File: src/rtl/pipe_mux_reg.sv
// rtl/pipe_mux_reg.sv - N:1 operand select with registered output, 2-entry skid buffer and flush
module pipe_mux_reg #(
    parameter int WIDTH     = 32,
    parameter int NUM_IN    = 4,
    parameter int SEL_W     = $clog2(NUM_IN),
    parameter int ERR_CNT_W = 8
) (
    input  logic                    clk,
    input  logic                    rst_n,
    input  logic [NUM_IN*WIDTH-1:0] in_data,
    input  logic [SEL_W-1:0]        sel,
    input  logic                    in_valid,
    output logic                    in_ready,
    input  logic                    flush,
    output logic [WIDTH-1:0]        out_data,
    output logic                    out_sel_err,
    output logic                    out_valid,
    input  logic                    out_ready,
    output logic [ERR_CNT_W-1:0]    err_count
);

    typedef enum logic [1:0] {
        EMPTY = 2'd0,
        ONE   = 2'd1,
        FULL  = 2'd2
    } state_t;

    localparam logic [SEL_W:0] NUM_IN_W = (SEL_W + 1)'(NUM_IN);

    state_t                 state_q, state_d;
    logic [WIDTH-1:0]       main_data_q, main_data_d;
    logic                   main_err_q, main_err_d;
    logic [WIDTH-1:0]       skid_data_q, skid_data_d;
    logic                   skid_err_q, skid_err_d;
    logic [ERR_CNT_W-1:0]   err_count_q, err_count_d;

    logic [WIDTH-1:0]       beat_data;
    logic                   beat_err;
    logic                   in_fire;
    logic                   out_fire;

    // Out-of-range selects fall back to slice 0 and are flagged on the beat.
    always_comb begin
        beat_err  = ({1'b0, sel} >= NUM_IN_W);
        beat_data = in_data[WIDTH-1:0];
        for (int k = 1; k < NUM_IN; k++) begin
            if (sel == SEL_W'(k)) begin
                beat_data = in_data[k*WIDTH +: WIDTH];
            end
        end
    end

    assign in_ready    = (state_q != FULL);
    assign out_valid   = (state_q != EMPTY);
    assign out_data    = main_data_q;
    assign out_sel_err = main_err_q;
    assign err_count   = err_count_q;

    assign in_fire  = in_valid & in_ready;
    assign out_fire = out_valid & out_ready;

    always_comb begin
        state_d     = state_q;
        main_data_d = main_data_q;
        main_err_d  = main_err_q;
        skid_data_d = skid_data_q;
        skid_err_d  = skid_err_q;
        err_count_d = err_count_q;

        unique case (state_q)
            EMPTY: begin
                if (in_fire) begin
                    state_d     = ONE;
                    main_data_d = beat_data;
                    main_err_d  = beat_err;
                end
            end
            ONE: begin
                if (in_fire && out_fire) begin
                    main_data_d = beat_data;
                    main_err_d  = beat_err;
                end else if (in_fire) begin
                    state_d     = FULL;
                    skid_data_d = beat_data;
                    skid_err_d  = beat_err;
                end else if (out_fire) begin
                    state_d = EMPTY;
                end
            end
            FULL: begin
                if (out_fire) begin
                    state_d     = ONE;
                    main_data_d = skid_data_q;
                    main_err_d  = skid_err_q;
                end
            end
            default: state_d = EMPTY;
        endcase

        // Data registers may still load here; with state EMPTY they are invisible.
        if (flush) begin
            state_d = EMPTY;
        end

        if (in_fire && beat_err && (err_count_q != {ERR_CNT_W{1'b1}})) begin
            err_count_d = err_count_q + ERR_CNT_W'(1);
        end
    end

    always_ff @(posedge clk or negedge rst_n) begin
        if (!rst_n) begin
            state_q     <= EMPTY;
            main_data_q <= '0;
            main_err_q  <= 1'b0;
            skid_data_q <= '0;
            skid_err_q  <= 1'b0;
            err_count_q <= '0;
        end else begin
            state_q     <= state_d;
            main_data_q <= main_data_d;
            main_err_q  <= main_err_d;
            skid_data_q <= skid_data_d;
            skid_err_q  <= skid_err_d;
            err_count_q <= err_count_d;
        end
    end

endmodule

File: config.mk
export PLATFORM = ihp-sg13g2
export DESIGN_NAME = pipe_mux_reg
export DESIGN_NICKNAME = d
export VERILOG_FILES = /design/src/rtl/pipe_mux_reg.sv
export SDC_FILE = /design/constraint.sdc
export NUM_CORES = 1
export LEC_CHECK = 0
export BUFFER_PORTS_ARGS = -buffer_cell sg13g2_buf_2
export CAP_MARGIN = 20
export CORE_MARGIN = 25
export CORE_UTILIZATION = 35
export CTS_BUF_LIST = sg13g2_buf_2
export DETAILED_ROUTE_END_ITERATION = 8
export PLACE_DENSITY_LB_ADDON = 0.05
export SLEW_MARGIN = 0
export SYNTH_ARGS = -nofsm -noshare
export SYNTH_HDL_FRONTEND = slang
export SYNTH_SLANG_ARGS = --single-unit
File: constraint.sdc
create_clock -name clk -period 0.88 [get_ports clk]
set_input_delay 0.132 -clock clk [delete_from_list [all_inputs] [get_ports clk]]
set_output_delay 0.132 -clock clk [all_outputs]
set_load 0.005 [all_outputs]
==> flow_summary.toml, run 1 <==
[run_status]
status = "complete, but fails checks"
violations = "fanout limit, setup timing"

[critical_path]
cpLargestDelayFamily = "buffers and inverters"
required_ns = 1.07
cp_max_fo = 8
crit_path_top_delay_cell = "dfrbpq_2"
critical_path_buf_inv_count = 3
worstPathArrival_ns = 1.25
slowest_delay_ns = 0.21
critPathLaunchType = "flop"
worstSetupPathType = "reg2reg"
cp-end-kind = "flop"
crit_chain = "mux2_2 > a22oi_1 > buf_2 > buf_8 > buf_8 > a21oi_2 > a22oi_1"

[synth]
syn_area_um2 = 6710
synth_top_area_share_pct = 48.2
ys_warn_count = 1
yosysSeqAreaShare_pct = 48.2
yosysTopAreaCell = "dfrbpq_1"
ys_seq_elements = 66
postSynthCellCount = 309
synth_area_leaders = "dfrbpq_1 (48%), mux4_1 (18%), mux2_1 (8.1%), a22oi_1 (5.5%), a21oi_1 (4.5%)"
synth.distinct_cells = 21
syn_avg_cell_area_um2 = 21.7

[grt]
metal4_usage_pct = 0
gr-max-usage-layer = "Metal2"
grtUsageTotal_pct = 6.73
antenna_found_initial = 0
overflow = 0
grt_max_degree = 17
grt_use_metal3_pct = 10.9
gr-usage-metal2_pct = 16.6
grt_pass1_wl_mm = 26.2
grt_pass1_vias = 3511

[drt]
wl_metal3_mm = 7.91
wl_per_cell_um = 31.6
route.metal4.wl_um = 211
metal2Wirelength_mm = 9.90
vias = 3069
ant_nets = 0
drt_pre_antenna_iters = 4
viasPerCell = 5.38
wl_mm = 18.0
drt_iter0_drc = 135
drc_errors = 0

[die]
die_h_um = 188
die_w_um = 188
dieArea_um2 = 35500
core-area_um2 = 18700
num_io_pins = 178
start_util_pct = 35.8
rows = 36
n_tap_cell = 0

[final_layout]
antenna_cells = 0
fin_util_pct = 52.5
final_nets = 692
seq_area_um2 = 3240
final_cell_area_um2 = 9840
multi_input_area_um2 = 2960
nFillCells = 1028
area_growth_pct = 46.7
layout-drive-gt1-share_pct = 49.3

[sta]
fin_hold_ws_ns = 0.159
maxSlewHeadroom_pct = 92.7
finalHoldViolations = 0
rsz0062_at_grt = "true"
fin_crit_ns = 1.06
layout_setup_ws_ns = -0.175
fin_crit_sh_pct = 120
drv_slew = 0
worst_pin_slew_ns = 0.183
clock_skew_ns = 0.0112
fmax_ghz = 0.947
drv_fanout = 1
finalSetupViolations = 67

[place]
place.port_buffers = 168
placed_cell_area_um2 = 8860
gp_congestion = 0.548
post-dp-hpwl_mm = 14.6
dpl_worst_slack_ns = -0.158

[power]
p_leak_nw = 647
total_power_mw = 8.10
p_per_area_nw_per_um2 = 823
ir_worst_vdd_v = 0.0307

[clocking]
cts-root-buf = "buf_2"
cts_max_level = 4
path_clk_slew_ns = 0.07
tritoncts = "done"
ctsLongestPathBuffers = 2
cts.sinks = 66
worstSkewPairLatency_ns = 0.33
cts_buffers = 17

[run]
drv_cap = 0

[worst_hold_path]
worstHoldPathType = "in2reg"
[synthesized netlist by cell type]
library cell / n
inv_1: 35
dfrbpq_1: 66
nor2_2: 1
o21ai_1: 1
a21oi_1: 33
buf_2: 3
a22oi_1: 34
nor3_2: 1
buf_1: 16
nand2b_2: 1
tielo: 1
nand2_1: 34
mux2_2: 3
mux4_1: 32
inv_2: 1
nor3_1: 1
mux2_1: 30
buf_4: 2
buf_8: 12
nor2b_1: 1
nor2_1: 1
[tightest hold or removal path: stages]
cell and delay, ns:
buf_2 0.07, buf_1 0.08, o21ai_1 0.06, a22oi_1 0.08
nor2_1 0.04
[timing repair]
action / 4_1_cts / 5_1_grt
resized for setup: 52 / 15
setup buffers: 8 / 5
hold endpoints to repair: 4 / 0
hold buffers: 3 / 0
setup endpoints to repair: 65 / 67
pin swaps: 11 / 12
[cell usage in the layout, fill, tap and decap left out]
cell type / synthesis / final
a22oi_1: 34 / 34
inv_4: 0 / 1
buf_16: 0 / 12
a21oi_2: 0 / 24
nand2_2: 0 / 1
mux4_1: 32 / 32
buf_2: 3 / 202
dfrbpq_2: 0 / 2
dfrbpq_1: 66 / 64
nand2_1: 34 / 33
mux2_1: 30 / 30
buf_8: 12 / 27
nor3_2: 1 / 2
nand2b_2: 1 / 1
nor2_1: 1 / 1
tielo: 1 / 9
inv_1: 35 / 48
nor2_2: 1 / 1
buf_4: 2 / 3
mux2_2: 3 / 3
a21oi_1: 33 / 9
dlygate4sd3_1: 0 / 3
buf_1: 16 / 25
o21ai_1: 1 / 1
inv_8: 0 / 1
nor2b_2: 0 / 1
[registers in the layout, summed over array words and instances, names as in the netlist]
| signal | flops |
|---|---|
| out_data | 32 |
| skid_data_q | 32 |
| state_q | 2 |
[per-stage QoR]
| step | instances | setup TNS, ns |
|---|---|---|
| floorplan | 317 | -1.20 |
| global placement | 523 | -6.87 |
| detailed placement | 523 | -7.66 |
| CTS | 566 | -6.11 |
| global route | 570 | -11.48 |
| finish | 570 | -8.40 |
[layout make-up]
| class | instances | area share, % |
|---|---|---|
| Clock buffer | 18 | 1.66 |
| Multi-Input combinational cell | 173 | 30.1 |
| Inverter | 36 | 2.18 |
| Sequential cell | 66 | 32.9 |
| Clock inverter | 14 | 0.774 |
| Timing Repair Buffer | 254 | 31.7 |
| Tie cell | 9 | 0.664 |
[layer usage]
layer | vias to the layer above | share of wire, %
Metal5 | - | 0
Metal1 | 1698 | -
Metal2 | 1343 | 55
Metal3 | 28 | 44
Metal4 | 0 | 1.2
[where the power goes]
group	switching (mW)	total, mW	internal [mW]
Sequential	0.263	5.17	4.91
Clock	0.742	1.19	0.444
Combinational	0.637	1.74	1.10
Total	1.64	8.10	6.46
[kinds of logic (layout without fill, tap and decap cells)]
group | count (synthesis) | in the layout | share of synthesized area [%]
flops | 66 | 66 | 48.2
other cells | 1 | 9 | 0.108
compound gates | 68 | 68 | 10.1
mux | 65 | 65 | 27.2
buf+inv | 69 | 322 | 9.74
simple gates | 40 | 40 | 4.68
[path summary, 6_finish.rpt]
path / end / slack [ns] / depth (start not counted) / start
min reg2reg: out_data[14] / 0.30 / 2 / out_data[14]
max in group asynchronous: out_data[10] / 0.20 / 4 / rst_n
max: out_data[10] / -0.18 / 7 / state_q[1]
min in group asynchronous: state_q[0] / 0.38 / 2 / rst_n
max reg2reg: out_data[10] / -0.18 / 7 / state_q[1]
min: state_q[0] / 0.16 / 5 / in_valid
Note: power is estimated with default switching activity, not from simulation.
==> inputs of run 2 (changes only) <==
--- a/config.mk
+++ b/config.mk
@@ -7,6 +7,8 @@
 export LEC_CHECK = 0
 export BUFFER_PORTS_ARGS = -buffer_cell sg13g2_buf_2
 export CAP_MARGIN = 20
+export CELL_PAD_IN_SITES_DETAIL_PLACEMENT = 0
+export CELL_PAD_IN_SITES_GLOBAL_PLACEMENT = 1
 export CORE_MARGIN = 25
 export CORE_UTILIZATION = 35
 export CTS_BUF_LIST = sg13g2_buf_2
==> flow_summary.toml, run 2 (synthesis results as in run 1) <==
[final_layout]
layout_common_cells = "buf_2 (193), dfrbpq_1 (64), inv_1 (47), a22oi_1 (34), nand2_1 (33)"
layout-drive-gt1-share_pct = 47.8
final_nets = 687
antenna_cells = 0
area_growth_pct = 45.7
layout_commonest_cell = "buf_2"

[clocking]
tritoncts = "done"
cts_max_level = 4
path_clk_slew_ns = 0.06
cts-root-buf = "buf_2"
worstSkewPairLatency_ns = 0.33
cts_buffers = 17
ctsLongestPathBuffers = 2
cts.sinks = 66

[die]
die_w_um = 188
dieArea_um2 = 35500
n_tap_cell = 0
core-area_um2 = 18700
start_util_pct = 35.8
num_io_pins = 178
die_h_um = 188
rows = 36

[place]
gp_congestion = 0.559
post-dp-hpwl_mm = 14.5
place.port_buffers = 168
dpl_worst_slack_ns = -0.142

[critical_path]
cp_max_fo = 6
worstPathArrival_ns = 1.29
critPathLaunchType = "flop"
worstSetupPathType = "reg2reg"
cp-end-kind = "flop"
required_ns = 1.07

[sta]
maxSlewHeadroom_pct = 91.3
fin_crit_sh_pct = 124
drv_slew = 0
fmax_ghz = 0.913
finalHoldViolations = 0
worst_pin_slew_ns = 0.219
fin_setup_tns_ns = -8.37
layout_setup_ws_ns = -0.215
clock_skew_ns = 0.00720
drv_fanout = 1
finalSetupViolations = 65
fin_crit_ns = 1.09
rsz0062_at_grt = "true"

[drt]
wl_mm = 17.7
drt_iter0_drc = 87
viasPerCell = 5.38
ant_nets = 0
vias = 3042
drt_pre_antenna_iters = 4
drc_errors = 0
wl_per_cell_um = 31.3

[grt]
grtUsageTotal_pct = 6.75
antenna_found_initial = 0
grt_max_degree = 17
overflow = 0
grt_pass1_vias = 3495
grt_pass1_wl_mm = 26.6

[run]
drv_cap = 0

[power]
p_per_area_nw_per_um2 = 823
ir_worst_vdd_v = 0.00750
p_leak_nw = 646

[worst_hold_path]
worstHoldPathType = "in2async"

[run_status]
status = "complete, but fails checks"
violations = "fanout limit, setup timing"
-- run 2: cell count changes in the layout (fill, tap and decap cells not counted), sizes merged --
cell | before | now
buf | 269 | 265
dlygate4sd3 | 3 | 2
-- run 2: final cells by class --
| class | instances | area (µm²) |
|---|---|---|
| fill | 1059 | 8970 |
| sequential | 66 | 3240 |
| timing repair buffer | 249 | 3090 |
| multi-input combinational | 173 | 2930 |
| inverter | 36 | 216 |
| clock buffer | 18 | 163 |
| clock inverter | 14 | 76.2 |
| tie | 9 | 65.3 |
-- run 2: path summary, 6_finish.rpt --
kind / start / end / slack, ns / depth (start not counted)
setup / recovery: state_q[1] / out_data[2] / -0.21 / 8
min in group clk: in_data[9] / out_data[9] / 0.16 / 4
setup reg to reg: state_q[1] / out_data[2] / -0.21 / 8
max in group asynchronous: rst_n / skid_data_q[31] / 0.52 / 2
hold reg to reg: out_data[21] / out_data[21] / 0.30 / 2
hold / removal: rst_n / state_q[1] / 0.07 / 1
-- run 2: worst max-delay path: stages, from the launching register on --
cell and delay [ns]:
dfrbpq_2 0.21, buf_2 0.08, mux2_2 0.18, a22oi_1 0.08
buf_2 0.12, buf_8 0.10, buf_2 0.09, a21oi_2 0.03
a22oi_1 0.07
-- run 2: what timing repair did --
item	CTS	global route
hold buffers	2	0
gates resized for setup	58	18
endpoints found under the hold margin	2	0
pin swaps	9	11
setup endpoints to repair	65	67
setup buffers	8	1
-- run 2: routing by layer --
| metal | up-vias | share of wire (%) | GRT usage, % | wire (µm) |
|---|---|---|---|---|
| Metal1 | 1684 | - | - | - |
| Metal2 | 1342 | 56 | 16.8 | 9820 |
| Metal3 | 16 | 44 | 10.8 | 7800 |
| Metal4 | 0 | 0.36 | 0 | 64 |
| Metal5 | - | 0 | 0 | 0 |
-- run 2: power by group --
part           internal [mW]  switching (mW)
logic                   1.09           0.629
registers               4.91           0.255
clock network          0.444           0.715
total                   6.45            1.60
-- run 2: through the flow --
step           power, mW  util (%)  hold slack (ns)  cell area [µm²]  std cells
3_3_place_gp        6.70      46.7            0.259             8750        523
6_report            8.05      52.1           0.0650             9780        565
5_1_grt             8.43      52.1           0.0192             9780        565
4_1_cts             8.06      51.5           0.0451             9660        565
3_5_place_dp        6.72      46.7            0.258             8750        523
2_1_floorplan       6.02         -            0.188             6810        317
==> inputs of run 3 (changes only) <==
--- a/config.mk
+++ b/config.mk
@@ -13,7 +13,9 @@
 export CORE_UTILIZATION = 35
 export CTS_BUF_LIST = sg13g2_buf_2
 export DETAILED_ROUTE_END_ITERATION = 8
+export GPL_TIMING_DRIVEN = 0
 export PLACE_DENSITY_LB_ADDON = 0.05
+export REMOVE_ABC_BUFFERS = 1
 export SLEW_MARGIN = 0
 export SYNTH_ARGS = -nofsm -noshare
 export SYNTH_HDL_FRONTEND = slang
==> constraint.sdc (replaced) <==
create_clock -name clk -period 0.88 [get_ports clk]
set_input_delay 0.176 -clock clk [delete_from_list [all_inputs] [get_ports clk]]
set_output_delay 0.176 -clock clk [all_outputs]
set_load 0.005 [all_outputs]
==> flow_summary.toml, run 3 (synthesis results as in run 1) <==
[grt]
grt_pass1_wl_mm = 28.3
grtUsageTotal_pct = 7.37
antenna_found_initial = 0
grt_max_degree = 17
overflow = 0
grt_pass1_vias = 3608

[place]
place.port_buffers = 168
gp_congestion = 0.581
placed_cell_area_um2 = 8160
dpl_worst_slack_ns = -0.853
post-dp-hpwl_mm = 15.3

[drt]
ant_nets = 0
drt_pre_antenna_iters = 3
viasPerCell = 5.56
drc_errors = 0
wl_mm = 19.6
vias = 3076
route.metal4.wl_um = 8
wl_per_cell_um = 35.4
drt_iter0_drc = 121
metal2Wirelength_mm = 10.3
wl_metal3_mm = 9.28

[die]
num_io_pins = 178
dieArea_um2 = 35500
rows = 36
start_util_pct = 35.8
die_h_um = 188
die_w_um = 188
core-area_um2 = 18700
n_tap_cell = 0

[final_layout]
final_nets = 676
layout_commonest_cell = "buf_2"
nFillCells = 1100
area_growth_pct = 41.6
multi_input_area_um2 = 2990
antenna_cells = 0
final_cell_area_um2 = 9500
seq_area_um2 = 3240
fin_util_pct = 50.7
layout_common_cells = "buf_2 (191), dfrbpq_1 (60), inv_1 (47), nand2_1 (34), a22oi_1 (34)"
layout-drive-gt1-share_pct = 48.6

[clocking]
cts_max_level = 4
path_clk_slew_ns = 0.07
worstSkewPairLatency_ns = 0.34
tritoncts = "done"
cts-root-buf = "buf_2"
cts_buffers = 17
ctsLongestPathBuffers = 2
cts.sinks = 66

[sta]
worst_pin_slew_ns = 0.315
maxSlewHeadroom_pct = 87.4
finalHoldViolations = 0
layout_setup_ws_ns = -0.205
rsz0062_at_grt = "true"
fmax_ghz = 0.922
fin_hold_ws_ns = 0.131
fin_crit_sh_pct = 123
drv_fanout = 1
fin_crit_ns = 1.09
finalSetupViolations = 67
clock_skew_ns = 0.0125
drv_slew = 0

[critical_path]
required_ns = 0.70
critical_path_buf_inv_count = 4
critPathLaunchType = "flop"
crit_path_top_delay_cell = "dfrbpq_2"
cp_common_cell = "buf_8"
cpLargestDelayFamily = "buffers and inverters"
crit_chain = "inv_4 > nor2_2 > buf_8 > inv_8 > buf_8"
slowest_delay_ns = 0.23
cp_max_fo = 4
worstPathArrival_ns = 0.91
cp-end-kind = "output pin"
worstSetupPathType = "reg2out"

[power]
p_leak_nw = 647
ir_worst_vdd_v = 0.00993
p_per_area_nw_per_um2 = 851

[run]
drv_cap = 0

[worst_hold_path]
worstHoldPathType = "in2reg"

[run_status]
status = "complete, but fails checks"
violations = "fanout limit, setup timing"
## run 3: cell types whose count changed in the layout (fill, tap and decap cells not counted), sizes merged
cell / delta
buf: -12
## run 3: worst paths after layout
check / startpoint / endpoint / slack (ns) / depth (start not counted)
worst max-delay path: state_q[1] / in_ready / -0.21 / 5
worst min-delay path: in_valid / state_q[0] / 0.13 / 4
worst max register to register: state_q[1] / out_data[11] / -0.19 / 7
worst min register to register: out_data[10] / out_data[10] / 0.30 / 2
max in group asynchronous: rst_n / skid_data_q[25] / 0.07 / 4
min in group asynchronous: rst_n / skid_data_q[5] / 0.20 / 2
## run 3: through the flow
step | cells | TNS, ns | power [mW]
6_report | 553 | -9.64 | 8.08
5_1_grt | 553 | -14.60 | 8.47
4_1_cts | 547 | -7.72 | 8.11
3_5_place_dp | 497 | -45.73 | 6.63
3_3_place_gp | 452 | -129.34 | 6.61
2_1_floorplan | 284 | -55.58 | 5.89
## run 3: report_power, final
group	internal [mW]	switching [mW]	total, mW
clock	0.423	0.743	1.17
combinational	1.06	0.663	1.72
sequential	4.92	0.273	5.19
total	6.40	1.68	8.08
## run 3: layout make-up
class                      instances  share of cell area, %
inverter                          36                   2.27
tie                                9                  0.687
sequential                        66                   34.1
clock inverter                    14                  0.802
clock buffer                      17                   1.62
multi-input combinational        173                   31.5
timing repair buffer             238                   29.0
## run 3: worst reg2reg max path: cells and delay by family (launching register included)
family          cells  stage delay, ns
mux                 1            0.19
buf+inv             3            0.31
flops               1            0.23
compound gates      3            0.21
## run 3: metal layers
layer   vias to the layer above  share of wire [%]  track usage [%]
Metal5                        -                  0                0
Metal4                        0              0.041                0
Metal1                     1664                  -                -
Metal3                        6                 47             12.7
Metal2                     1406                 52             17.2
## run 3: timing repair
action | 4_1_cts | 5_1_grt
endpoints found under the setup margin | 67 | 73
pin swaps | 19 | 17
endpoints found under the hold margin | 2 | 0
setup buffers | 20 | 7
resized for setup | 126 | 7
hold buffers | 2 | 0
